File: config.mk
export PLATFORM = ihp-sg13g2
export DESIGN_NAME = mem_arbiter
export DESIGN_NICKNAME = d
export VERILOG_FILES = /design/src/rtl/mem_arbiter_pkg.sv /design/src/rtl/mem_arbiter.sv
export SDC_FILE = /design/constraint.sdc
export NUM_CORES = 1
export LEC_CHECK = 0
export ABC_AREA = 1
export BUFFER_PORTS_ARGS = -buffer_cell sg13g2_buf_2
export CAP_MARGIN = 20
export CORE_UTILIZATION = 35
export CTS_BUF_LIST = sg13g2_buf_8 sg13g2_buf_16
export DETAILED_ROUTE_END_ITERATION = 12
export PLACE_DENSITY_LB_ADDON = 0.08
export SLEW_MARGIN = 20
export SYNTH_ARGS = -nofsm -noshare
export SYNTH_HDL_FRONTEND = slang
export SYNTH_SLANG_ARGS = --single-unit
File: constraint.sdc
create_clock -name clk -period 2.2 [get_ports clk]
set_clock_uncertainty 0.2 [all_clocks]
set_input_delay 0.33 -clock clk [delete_from_list [all_inputs] [get_ports clk]]
set_output_delay 0.33 -clock clk [all_outputs]
set_load 0.02 [all_outputs]
File: src/rtl/mem_arbiter_pkg.sv
// Shared encodings for the two-master memory arbiter: FSM states and grant owners.
package mem_arbiter_pkg;

  typedef enum logic [1:0] {
    ARB_IDLE = 2'd0,
    ARB_BUSY = 2'd1,
    ARB_DONE = 2'd2
  } arb_state_e;

  localparam logic GNT_INST = 1'b0;
  localparam logic GNT_DATA = 1'b1;

endpackage

File: src/rtl/mem_arbiter.sv
// Merges instruction-side and data-side CMU traffic onto one ack-handshake memory,
// one transaction at a time, with a watchdog that flags a memory that never answers.
module mem_arbiter
  import mem_arbiter_pkg::*;
#(
  parameter bit          DATA_FIRST = 1'b1,
  parameter logic [15:0] TIMEOUT    = 16'd1024
) (
  input  logic        clk,
  input  logic        rst,
  input  logic        inst_cs_i,
  input  logic        inst_we_i,
  input  logic [31:0] inst_addr_i,
  input  logic [31:0] inst_data_i,
  output logic [31:0] inst_data_o,
  output logic        inst_ack_o,
  input  logic        data_cs_i,
  input  logic        data_we_i,
  input  logic [31:0] data_addr_i,
  input  logic [31:0] data_data_i,
  output logic [31:0] data_data_o,
  output logic        data_ack_o,
  output logic        mem_cs_o,
  output logic        mem_we_o,
  output logic [31:0] mem_addr_o,
  output logic [31:0] mem_data_o,
  input  logic [31:0] mem_data_i,
  input  logic        mem_ack_i,
  output logic        err_o
);

  arb_state_e  state_q, state_d;
  logic        grant_q, grant_d;
  logic        last_grant_q, last_grant_d;
  logic [15:0] wd_cnt_q, wd_cnt_d;
  logic        err_q, err_d;
  logic [31:0] inst_rdata_q, inst_rdata_d;
  logic [31:0] data_rdata_q, data_rdata_d;
  logic [31:0] ret_word;
  logic        timeout_hit;

  // Fires on the last permitted BUSY cycle; the counter reads 0 in the first one.
  assign timeout_hit = (TIMEOUT != 16'd0) && (wd_cnt_q == (TIMEOUT - 16'd1));

  always_ff @(posedge clk) begin
    if (rst) begin
      state_q      <= ARB_IDLE;
      grant_q      <= GNT_INST;
      last_grant_q <= GNT_INST;
      wd_cnt_q     <= '0;
      err_q        <= 1'b0;
      inst_rdata_q <= '0;
      data_rdata_q <= '0;
    end else begin
      state_q      <= state_d;
      grant_q      <= grant_d;
      last_grant_q <= last_grant_d;
      wd_cnt_q     <= wd_cnt_d;
      err_q        <= err_d;
      inst_rdata_q <= inst_rdata_d;
      data_rdata_q <= data_rdata_d;
    end
  end

  always_comb begin
    state_d      = state_q;
    grant_d      = grant_q;
    last_grant_d = last_grant_q;
    wd_cnt_d     = wd_cnt_q;
    err_d        = err_q;
    inst_rdata_d = inst_rdata_q;
    data_rdata_d = data_rdata_q;
    ret_word     = mem_ack_i ? mem_data_i : 32'h0;

    case (state_q)
      ARB_IDLE: begin
        if (inst_cs_i || data_cs_i) begin
          if (inst_cs_i && data_cs_i)
            grant_d = DATA_FIRST ? GNT_DATA : ~last_grant_q;
          else
            grant_d = data_cs_i ? GNT_DATA : GNT_INST;
          wd_cnt_d = '0;
          state_d  = ARB_BUSY;
        end
      end
      ARB_BUSY: begin
        if (mem_ack_i || timeout_hit) begin
          if (grant_q == GNT_DATA)
            data_rdata_d = ret_word;
          else
            inst_rdata_d = ret_word;
          if (!mem_ack_i)
            err_d = 1'b1;
          state_d = ARB_DONE;
        end else begin
          wd_cnt_d = wd_cnt_q + 16'd1;
        end
      end
      ARB_DONE: begin
        last_grant_d = grant_q;
        state_d      = ARB_IDLE;
      end
      default: state_d = ARB_IDLE;
    endcase
  end

  // Memory-side strobes decode from registered state only; address and data
  // follow the owner's live inputs, which it holds until its ack.
  assign mem_cs_o   = (state_q == ARB_BUSY);
  assign mem_we_o   = mem_cs_o && ((grant_q == GNT_DATA) ? data_we_i : inst_we_i);
  assign mem_addr_o = !mem_cs_o ? 32'h0 : ((grant_q == GNT_DATA) ? data_addr_i : inst_addr_i);
  assign mem_data_o = !mem_cs_o ? 32'h0 : ((grant_q == GNT_DATA) ? data_data_i : inst_data_i);

  assign inst_ack_o  = (state_q == ARB_DONE) && (grant_q == GNT_INST);
  assign data_ack_o  = (state_q == ARB_DONE) && (grant_q == GNT_DATA);
  assign inst_data_o = inst_rdata_q;
  assign data_data_o = data_rdata_q;
  assign err_o       = err_q;

endmodule

# Word-level counts from Yosys, hierarchy flattened
# Cells that the tools add are included.
# classes
n_addsub,1
n_reduce_logical,14
eq_ne,6
bitwise_logic,2
n_mux,14
# ops
cell,n
$mux 32,5
$mux 16,2
$pmux 16 s2,1
$add 16x1->16 const B,1
$eq 16x10->1 const B,1
$reduce_and 3->1,4
$logic_and 1x1->1,4
$mux 2,2
$ne 2x2->1 const B,2
$pmux 2 s2,1
$reduce_and 2->1,2
$mux 1,3
$eq 2x1->1 const B,1
$eq 2x2->1 const B,1
$logic_not 2->1,1
$logic_or 1x1->1,2
$ne 2x1->1 const B,1
$not 1->1,2
$reduce_bool 2->1,1
# totals
output_inout_bits,133
ff_bits,84
in_bits,167

# Logic depth before layout (Yosys ltp)
# Gate-level depths: netlist of the first run.
# logic_depth
ltp_word,4
mapped_depth,15
ltp_nobuf,13

# Worst setup path before layout of the first run
# No wires, ideal clock.
# synth_timing
kind,flip-flop to flip-flop
startpoint,reg wd_cnt_q[0]
endpoint,"reg inst_rdata_q[10], in the netlist inst_data_o[10]"
t_arrival_ps,1329
required_time_ps,1881
synth_period_minus_slack_ps,1648
setup_slack_ps,552
n_path_buf,2
stages_incl_launch_ff,16
cell_sequence,dfrbpq_1 -> nand2_2 -> nor3_2 -> nand3_1 -> nor3_2 -> nand2_2 -> nor2b_2 -> nand2_2 -> nand2_2 -> nand2_2 -> nor2_2 -> buf_8 -> inv_8 -> buf_8 -> a21oi_1 -> nor2_1
# synth_between
elab_chain_cells,3
# synth_lines
element,line_no,source
from (decl),mem_arbiter.sv:35,"logic [15:0] wd_cnt_q, wd_cnt_d;"
from (signal assigned),mem_arbiter.sv:58,wd_cnt_q <= wd_cnt_d;
$eq 16x10->1,mem_arbiter.sv:43,assign timeout_hit = (TIMEOUT != 16'd0) && (wd_cnt_q == (TIMEOUT - 16'd1));
$logic_or 1x1->1,mem_arbiter.sv:87,if (mem_ack_i || timeout_hit) begin
$reduce_and 3->1 (no line),-,
to (signal assigned),mem_arbiter.sv:60,inst_rdata_q <= inst_rdata_d;
to (decl),mem_arbiter.sv:37,"logic [31:0] inst_rdata_q, inst_rdata_d;"
# No other way between the ends.
# A chain may end at the register's enable or synchronous reset.

# Final worst setup path of the first run
# layout_timing
startpoint,reg wd_cnt_q[0]
endpoint,"reg data_rdata_q[1], in the netlist data_data_o[1]"
# layout_between
elab_chain_cells,3
# layout_lines
element,line_no,source
$eq 16x10->1,mem_arbiter.sv:43,
$logic_or 1x1->1,mem_arbiter.sv:87,
$reduce_and 3->1 (no line),-,
to (signal assigned),mem_arbiter.sv:61,data_rdata_q <= data_rdata_d;
to (decl),mem_arbiter.sv:38,"logic [31:0] data_rdata_q, data_rdata_d;"
# No other way between the ends.

==> impl_results.md, run 1 <==
- Port bufs: 299
- Worst EP required: 2160 ps
- Well Taps: 0
- Slew @ Worst Pin: 360 ps
- Final Max Slew Viols: 0
- Via count: 5484
- Fmax: 504 MHz
- Num ports: 300
- Final setup violation count: 0
- Crit path max fanout: 7
- Leakage Power: 0.839 uW
- WS Path Type: reg -> reg
- Die height: 196 um
- Type of origin of the critical path: flip-flop
- Detailed Place HPWL: 23500 um
- TritonCTS clock tree: built
- Main combinational cell family by area after synthesis: compound AO/OA/AOI/OAI gates
- First-pass GRT wire length: 40700 um
- Register area share after synthesis: 45.5%
- Die area: 38300 um2
- Post-route DRC: 0
- Cts bufs inserted: 17
- GPL Wtd Cong: 0.666
- Post-layout util: 52.0%
- Post-Syn Area: 9050 um2
- Violated checks: fanout limit
- Max-fanout violation count: 1
- Final Hold Violating Endpoints: 0
- RSZ-0062 raised after global routing: yes
- Initial antenna violation count: 0
- Tmin final: 1980 ps
- Placeable Area: 25500 um2
- Total track usage: 9.42%
- YS warnings: 1
- Max Cap Viol: 0
- Final WL: 27500 um
- Reg clk slew, reported paths: 30 ps
- Starting DRT DRC Count: 205
- Metal4 wire len: 669 um
- Yosys reg bits: 84
- Per-cell routed wire length: 25.3 um
- Vias in the first global route: 5496
- Compound-Gate Fraction of Synth Area: 29.9%
- Maximum VDD drop: 4.80 mV
- XOR/XNOR Fraction of Synth Area: 0%
- Period utilisation layout: 90.2%
- Routed Metal3 length: 12500 um
- Gr ovfl total: 0
- Slew Limit Headroom: 85.7%
- Antenna viol nets, final: 0
- Die X: 196 um
- Mean Syn Cell Area: 14.2 um2
- Fillcell total: 1553
- Endpoint class of the critical path: flip-flop
- # diodes: 0
- Row cnt: 42
- # nets final: 1243
- Pin count of the biggest net entering global routing: 17
- WL Metal2: 14300 um
- Hold Crit Class: in -> reg
- Post-synthesis mux area share: 0%
- Share of layout cells above drive strength 1: 33.1%
- Sink Count: 84
- Initial Util: 35.6%
- First-pass iteration count of the detailed router: 4
- Arrival time worst endpoint: 1950 ps
- Clock latency on the worst-skew pair: 290 ps
- Status: finished with violations
- Root Buffer: buf_8
- Post-synthesis simple-gate area fraction: 11.7%
- Clk buf depth: 2
- CTS H-Tree Depth: 4
- PwrDens: 338 nW/um2
- Setup TNS: 0 ps
- Mapped Cells: 639
- Post-synth cell types: 24
- Area growth syn-to-layout: 46.2%
- DR vias/cell: 5.05
-- where the power goes --
part,switching (uW),internal (uW)
combinational,423,265
clock,497,1100
sequential,26.7,2160
-- cell type report --
cell class / instances / area, um2 / area share (%)
Inverter: 83 / 477 / 3.61
Multi-Input combinational cell: 416 / 3770 / 28.5
Tie cell: 84 / 610 / 4.61
Clock buffer: 17 / 749 / 5.67
Clock inverter: 12 / 65.3 / 0.494
Timing Repair Buffer: 390 / 3440 / 26.0
Sequential cell: 84 / 4120 / 31.1
-- per-stage QoR --
stage / hold slack [ps] / power (uW) / cells / area (um2) / setup slack [ps]
2_1_floorplan: 64.4 / 2580 / 722 / 9650 / 552
3_3_place_gp: 80.5 / 2890 / 1052 / 12300 / 262
3_5_place_dp: 82.5 / 2890 / 1053 / 12300 / 172
4_1_cts: 20.0 / 4510 / 1083 / 13200 / 84.7
5_1_grt: 9.77 / 4650 / 1086 / 13200 / -17.7
6_report: 36.3 / 4480 / 1086 / 13200 / 216
-- path summary, 6_finish.rpt --
path | start | endpoint | slack [ps] | depth (start not counted)
max reg2reg | wd_cnt_q[0] | data_data_o[1] | 220 | 15
min reg2reg | wd_cnt_q[6] | wd_cnt_q[6] | 80 | 2
max | wd_cnt_q[0] | data_data_o[1] | 220 | 15
min | mem_data_i[31] | inst_data_o[31] | 40 | 3
-- worst max-delay path: stages, from the launching register on --
cell	delay (ps)
dfrbpq_1	200
nand2_2	80
nor3_2	140
nand3_1	140
nor3_2	140
nand2_2	90
nor2b_2	70
nand2_2	60
nand2_2	40
nand2_2	80
nor2_2	90
buf_8	100
buf_2	140
buf_1	130
o21ai_1	70
nor2_1	60
-- cell usage in the layout (no fill, tap or decap), types with 3 or more instances in the layout --
master,instances
nor2b_1,7
nor3_1,9
buf_1,80
a21oi_2,17
a21oi_1,131
nand3_1,7
nand2_1,11
nor2b_2,3
dfrbpq_1,84
nor3_2,3
buf_16,16
inv_1,93
buf_8,4
o21ai_1,140
buf_2,306
nand2_2,6
tiehi,84
nor2_1,75
-- flip-flops by register name, summed over array words and instances, names as in the netlist --
signal	cells
data_data_o	32
inst_data_o	32
wd_cnt_q	16
state_q	2
err_o	1
grant_q	1
-- what timing repair did --
action                     CTS  global route
resized for setup            0             1
hold endpoints to repair     1             0
hold buffers                 1             0
setup endpoints to repair    0            53
setup buffers                0             3
-- cells in the mapped netlist --
cell type  instances  area [um2]
tiehi              1        7.26
o21ai_1          140        1270
a21oi_2           17         247
nor2_1            75         544
and3_1             1        12.7
nand3b_1           1        12.7
inv_8              2        36.3
nor2b_1            8        72.6
dfrbpq_1          84        4120
buf_4              2        29.0
nor3_2             3        49.0
nor4_1             1        10.9
nand2b_1           2        18.1
a21oi_1          131        1190
buf_1             39         283
buf_16             2        90.7
nand2_1           11        79.8
nor3_1             9        81.6
inv_1             81         441
nor2b_2            2        25.4
nor2_2             2        21.8
nand2_2            6        65.3
buf_8             12         283
nand3_1            7        63.5
-- kinds of logic after synthesis --
group / after synthesis
AND/OR/NAND/NOR: 128
flip-flops: 84
buffers and inverters: 138
AO/OA/AOI/OAI: 288
other: 1
-- per-layer routing --
layer   track usage, %  share of wire (%)
Metal2            23.1                 52
Metal3            15.4                 46
Metal4               0                2.4
Metal5               0                  0
Note: power is estimated with default switching activity, not from simulation.
==> inputs of run 2 (changes only) <==
--- a/config.mk
+++ b/config.mk
@@ -11,6 +11,7 @@
 export CORE_UTILIZATION = 35
 export CTS_BUF_LIST = sg13g2_buf_8 sg13g2_buf_16
 export DETAILED_ROUTE_END_ITERATION = 12
+export GPL_TIMING_DRIVEN = 0
 export PLACE_DENSITY_LB_ADDON = 0.08
 export SLEW_MARGIN = 20
 export SYNTH_ARGS = -nofsm -noshare
==> run 2 against run 1 <==
The flow still finishes with violations (fanout limit); flip-flop and latch count did not move; sequential power about the same; combinational power increased by 10%; register-to-register slack got worse by 20 ps; sequential share of layout area fell by 1.4 points; clock-buffer cell count unchanged; worst hold slack got worse by 6.0 ps; routed wire length is 8.2% higher; clock power is essentially flat; non-clock buffer count increased by 32; cell count is 2.9% higher; global-route usage increased by 0.66 points.
==> impl_results.md, run 2 (synthesis results as in run 1) <==
- Routed Metal3 length: 13800 um
- Metal4 wire len: 467 um
- Status: finished with violations
- Per-cell routed wire length: 26.6 um
- WL Metal2: 15500 um
- Num ports: 300
- Clock share of power: 35.4%
- Register share of total power: 47.9%
- Share of layout cells above drive strength 1: 34.3%
- Reg2reg end: inst_data_o[16]
- Sink Count: 84
- Starting DRT DRC Count: 245
- Post-route DRC: 0
- Area after DPL: 12700 um2
- GPL Wtd Cong: 0.667
- PwrDens: 330 nW/um2
- Tmin final: 2040 ps
- Die height: 196 um
- Final setup violation count: 0
- Reg clk slew, reported paths: 30 ps
- Final Max Slew Viols: 0
- NetSw: 986 uW
- WHS Endpoint: inst_data_o[30]
- Port bufs: 298
- Max Cap Viol: 0
- WS Path Type: reg -> out
- Arrival time worst endpoint: 1510 ps
- Slew Limit Headroom: 90.7%
- Most common cell after layout, fill and taps aside: buf_2
- Pre-CTS WS: 91.7 ps
- Total track usage: 10.1%
- Final setup margin: 158 ps
- Leakage Power: 0.811 uW
- Slew @ Worst Pin: 233 ps
- CTS H-Tree Depth: 4
- # diodes: 0
- Type of origin of the critical path: flip-flop
- Fmax: 490 MHz
- Placeable Area: 25500 um2
- DR vias/cell: 5.18
- Crit path max fanout: 8
- Well Taps: 0
- Max-fanout violation count: 1
- Pint: 3580 uW
- Area growth syn-to-layout: 52.9%
- Hold Crit Start: mem_data_i[30]
- Reg2reg start: wd_cnt_q[0]
- Switch share: 21.6%
- TritonCTS clock tree: built
- Violated checks: fanout limit
- Final Instance Area: 13800 um2
- Maximum VDD drop: 5.15 mV
- Register-to-register setup slack: 200 ps
- Gr ovfl total: 0
- Via count: 5788
- Clk buf depth: 2
- Most frequent cells in the layout: buf_2 (310), o21ai_1 (140), a21oi_1 (130)
- Detailed Place HPWL: 25100 um
- Post-layout util: 54.3%
- R2R cell count: 15
- Clock latency on the worst-skew pair: 310 ps
- Die X: 196 um
- First-pass GRT wire length: 43600 um
- Vias in the first global route: 5961
- Worst EP required: 1670 ps
- Pin count of the biggest net entering global routing: 17
- Antenna viol nets, final: 0
- # nets final: 1275
- Die area: 38300 um2
- Initial Util: 35.6%
- WHS Path Cells: 3
- Row cnt: 42
- RSZ-0062 raised after global routing: no
- First-pass iteration count of the detailed router: 4
- Final WL: 29800 um
- Setup TNS: 0 ps
- Gate power share: 16.6%
- Period utilisation layout: 92.8%
- Root Buffer: buf_8
- Final Hold Violating Endpoints: 0
- Initial antenna violation count: 0
- Cts bufs inserted: 17
- Hold Crit Class: in -> reg
- Endpoint class of the critical path: output pin
==> run 2: changes by cell type in the layout (fill, tap and decap cells not counted), moves of 2 or more <==
cell / delta
buf_16: +2
buf_4: +8
buf_2: +4
dlygate4sd3_1: +9
buf_8: +9
==> run 2: power groups by stage <==
stage               registers, uW  clock network, uW  logic (uW)
floorplan                    2230                  0         347
global placement             2200                  0         697
detailed placement           2210                  0         729
CTS                          2190               1650         734
global route                 2190               1720         826
finish                       2190               1620         758
==> run 2: timing repair <==
item                                    4_1_cts  5_1_grt
hold buffers                                  1        9
setup buffers                                 0        7
gates cloned                                  0        0
hold endpoints to repair                      1       12
endpoints found under the setup margin       48      100
gates resized for setup                       5       21
pin swaps                                     0        2
==> run 2: critical path: stages, from the launching register on <==
cell      delay (ps)
dfrbpq_1         210
inv_2            100
buf_1            120
buf_1            180
buf_1            130
buf_1            180
o21ai_1          100
a21oi_1           80
buf_2            120
==> run 2: worst max-delay path by stage <==
stage / startpoint / to / slack, ps / cells past startpoint
2_1_floorplan: wd_cnt_q[0] / inst_data_o[10] / 550 / 15
3_3_place_gp: wd_cnt_q[0] / data_data_o[5] / 280 / 15
3_5_place_dp: wd_cnt_q[0] / data_data_o[5] / 90 / 16
4_1_cts: state_q[0] / mem_addr_o[6] / 40 / 9
5_1_grt: wd_cnt_q[0] / inst_data_o[6] / 2 / 16
6_report: grant_q / mem_data_o[29] / 160 / 8
==> run 2: metal layers <==
metal / share of wire, % / global-route usage [%] / vias up
Metal5: 0 / 0 / -
Metal4: 1.6 / 0 / 0
Metal3: 46 / 16.8 / 89
Metal2: 52 / 24.3 / 2634
Metal1: - / - / 3065
==> run 2: final cells by class <==
cell class                 count  area [um2]
tie                           84         610
fill                        1526       11600
clock inverter                12        65.3
buffer                        55         697
clock buffer                  17         749
multi-input combinational    416        3770
sequential                    84        4120
inverter                      83         479
timing repair buffer         367        3350
==> run 2: through the flow <==
stage	hold slack, ps	std cells	power [uW]
CTS	15.0	1102	4570
floorplan	64.4	722	2580
global placement	81.5	1020	2900
finish	30.3	1118	4560
global route	0.0541	1118	4740
detailed placement	85.7	1072	2930
==> inputs of run 3 (changes only) <==
--- a/config.mk
+++ b/config.mk
@@ -5,7 +5,6 @@
 export SDC_FILE = /design/constraint.sdc
 export NUM_CORES = 1
 export LEC_CHECK = 0
-export ABC_AREA = 1
 export BUFFER_PORTS_ARGS = -buffer_cell sg13g2_buf_2
 export CAP_MARGIN = 20
 export CORE_UTILIZATION = 35
==> run 3 against run 2 <==
The run still ends with fanout limit unresolved; sequential share of layout area fell by 0.57 points; register-to-register slack got worse by 20 ps; design area increased by 2.0%; fmax down 0.78%; highest routed layer unchanged; global-route usage is 0.39 points higher; sequential power about the same; die area grew 4.0%; cell count grew 1.4%; critical path depth up 1; critical path type unchanged.
==> impl_results.md, run 3 <==
- Post-synth top cells: a21oi_1 (147), nand2_1 (139), dfrbpq_1 (84)
- Status: finished with violations
- Hold Crit Class: in -> reg
- Die height: 200 um
- TritonCTS clock tree: built
- Clk buf depth: 2
- Reg clk slew, reported paths: 30 ps
- Share of layout cells above drive strength 1: 31.1%
- Antenna viol nets, final: 0
- WHS: 51.8 ps
- Well Taps: 0
- Crit path max fanout: 8
- Pre-CTS WS: -120 ps
- Post-layout util: 52.9%
- Endpoint class of the critical path: output pin
- Most common cell in the netlist: a21oi_1
- Placeable Area: 26700 um2
- Period utilisation layout: 93.5%
- WHS Path Cells: 3
- Die X: 200 um
- Max Cap Viol: 0
- Final Max Slew Viols: 0
- Sink Count: 84
- Gr ovfl total: 0
- Leakage Power: 0.865 uW
- Post-Syn Area: 9490 um2
- Top cells by area, synth: dfrbpq_1 (43%), a21oi_1 (14%), nand2_1 (11%)
- First-pass iteration count of the detailed router: 4
- DR vias/cell: 5.65
- Pint: 3580 uW
- Final setup violation count: 0
- Synth top area share: 43.4%
- Slew @ Worst Pin: 235 ps
- Arrival time worst endpoint: 1530 ps
- Maximum VDD drop: 6.30 mV
- Num ports: 300
- Detailed Place HPWL: 27200 um
- Tmin final: 2060 ps
- Fmax: 486 MHz
- Clock latency on the worst-skew pair: 300 ps
- Max-fanout violation count: 1
- Gate power share: 16.8%
- Type of origin of the critical path: flip-flop
- Register area share after synthesis: 43.4%
- Worst EP required: 1670 ps
- First-pass GRT wire length: 46500 um
- Register share of total power: 48.0%
- # diodes: 0
- Per-cell routed wire length: 28.8 um
- Via count: 6403
- Pin count of the biggest net entering global routing: 17
- Initial Util: 35.6%
- PwrDens: 325 nW/um2
- Synth Flop Type: dfrbpq_1
- Clock share of power: 35.2%
- Final setup margin: 142 ps
- # hold bufs at CTS: 0
- Biggest area consumer among synthesized cells: dfrbpq_1
- Starting DRT DRC Count: 344
- Area growth syn-to-layout: 48.7%
- Most frequent cells in the layout: buf_2 (310), a21oi_1 (147), nand2_1 (139)
- Slew Limit Headroom: 90.6%
- Post-route DRC: 0
- GPL Wtd Cong: 0.542
- WS Path Type: reg -> out
- Mapped Cells: 663
- # nets final: 1291
- Switch share: 22.1%
- Vias in the first global route: 6471
- Final WL: 32600 um
- CTS H-Tree Depth: 4
- Violated checks: fanout limit
- NetSw: 1020 uW
- Total track usage: 10.5%
- Most common cell after layout, fill and taps aside: buf_2
- Die area: 39900 um2
- Mean Syn Cell Area: 14.3 um2
- Port bufs: 298
- Pwr Total: 4590 uW
- Post-synth cell types: 33
- Yosys reg bits: 84
- Row cnt: 43
- R2R cell count: 12
- Cts bufs inserted: 17
- Root Buffer: buf_8
- YS warnings: 1
- Final Hold Violating Endpoints: 0
- Initial antenna violation count: 0
==> run 3: cell count changes after synthesis, sizes merged, moves of 11 or more <==
cell	previous run	this run
buf	55	68
inv	83	10
o21ai	140	70
nand3	7	18
a22oi	0	66
nor2	77	14
nand2	17	139
==> run 3: power groups by stage <==
stage / Clock [uW] / Sequential, uW / Combinational [uW]
finish: 1620 / 2210 / 770
global route: 1700 / 2210 / 837
CTS: 1640 / 2210 / 765
detailed placement: 0 / 2220 / 757
global placement: 0 / 2220 / 715
floorplan: 0 / 2250 / 343
==> run 3: cell families (layout without fill, tap and decap cells) <==
| family | Yosys count | in the layout | synth area share, % |
|---|---|---|---|
| AO/OA/AOI/OAI | 288 | 288 | 29.0 |
| XOR/XNOR | 1 | 1 | 0.153 |
| buffers and inverters | 78 | 466 | 9.03 |
| flip-flops | 84 | 84 | 43.4 |
| multiplexers | 3 | 3 | 0.574 |
| other | 1 | 84 | 0.0765 |
| AND/OR/NAND/NOR | 208 | 208 | 17.7 |
==> run 3: area by class of cell <==
class	count	area, um2
Clock buffer	17	749
Buffer	67	793
Inverter	10	58.1
Fill cell	1618	12600
Tie cell	84	610
Multi-Input combinational cell	500	4510
Timing Repair Buffer	360	3210
Sequential cell	84	4120
Clock inverter	12	65.3
==> run 3: repair_timing <==
item / 4_1_cts / 5_1_grt
gates resized for setup: 10 / 11
setup endpoints to repair: 86 / 84
setup buffers: 0 / 1
==> run 3: metal layers <==
metal	part of all wire (%)	GRT usage [%]	up-vias	routed length, um
Metal2	50	24.8	3007	16300
Metal4	2.6	0	0	848
Metal5	0	0	-	0
Metal1	-	-	3273	-
Metal3	47	17.7	123	15500
==> run 3: worst max-delay path, stage by stage, from the launching register on <==
cell	delay (ps)
dfrbpq_2	220
nand2b_1	90
buf_2	110
buf_2	120
buf_1	110
buf_2	130
buf_1	100
buf_2	120
a21oi_1	100
buf_2	120
==> run 3: per-stage QoR <==
step                setup TNS, ps  cells  instance area, um2
floorplan                       0    746               10100
global placement                0   1044               12800
detailed placement          -3900   1105               13200
CTS                             0   1134               14100
global route                -2.59   1134               14100
finish                          0   1134               14100
==> run 3: worst paths after layout <==
kind / endpoint / start / slack (ps)
max: mem_addr_o[7] / state_q[0] / 140
min: grant_q / data_cs_i / 50
max reg2reg: data_data_o[7] / wd_cnt_q[1] / 180
min reg2reg: err_o / err_o / 100
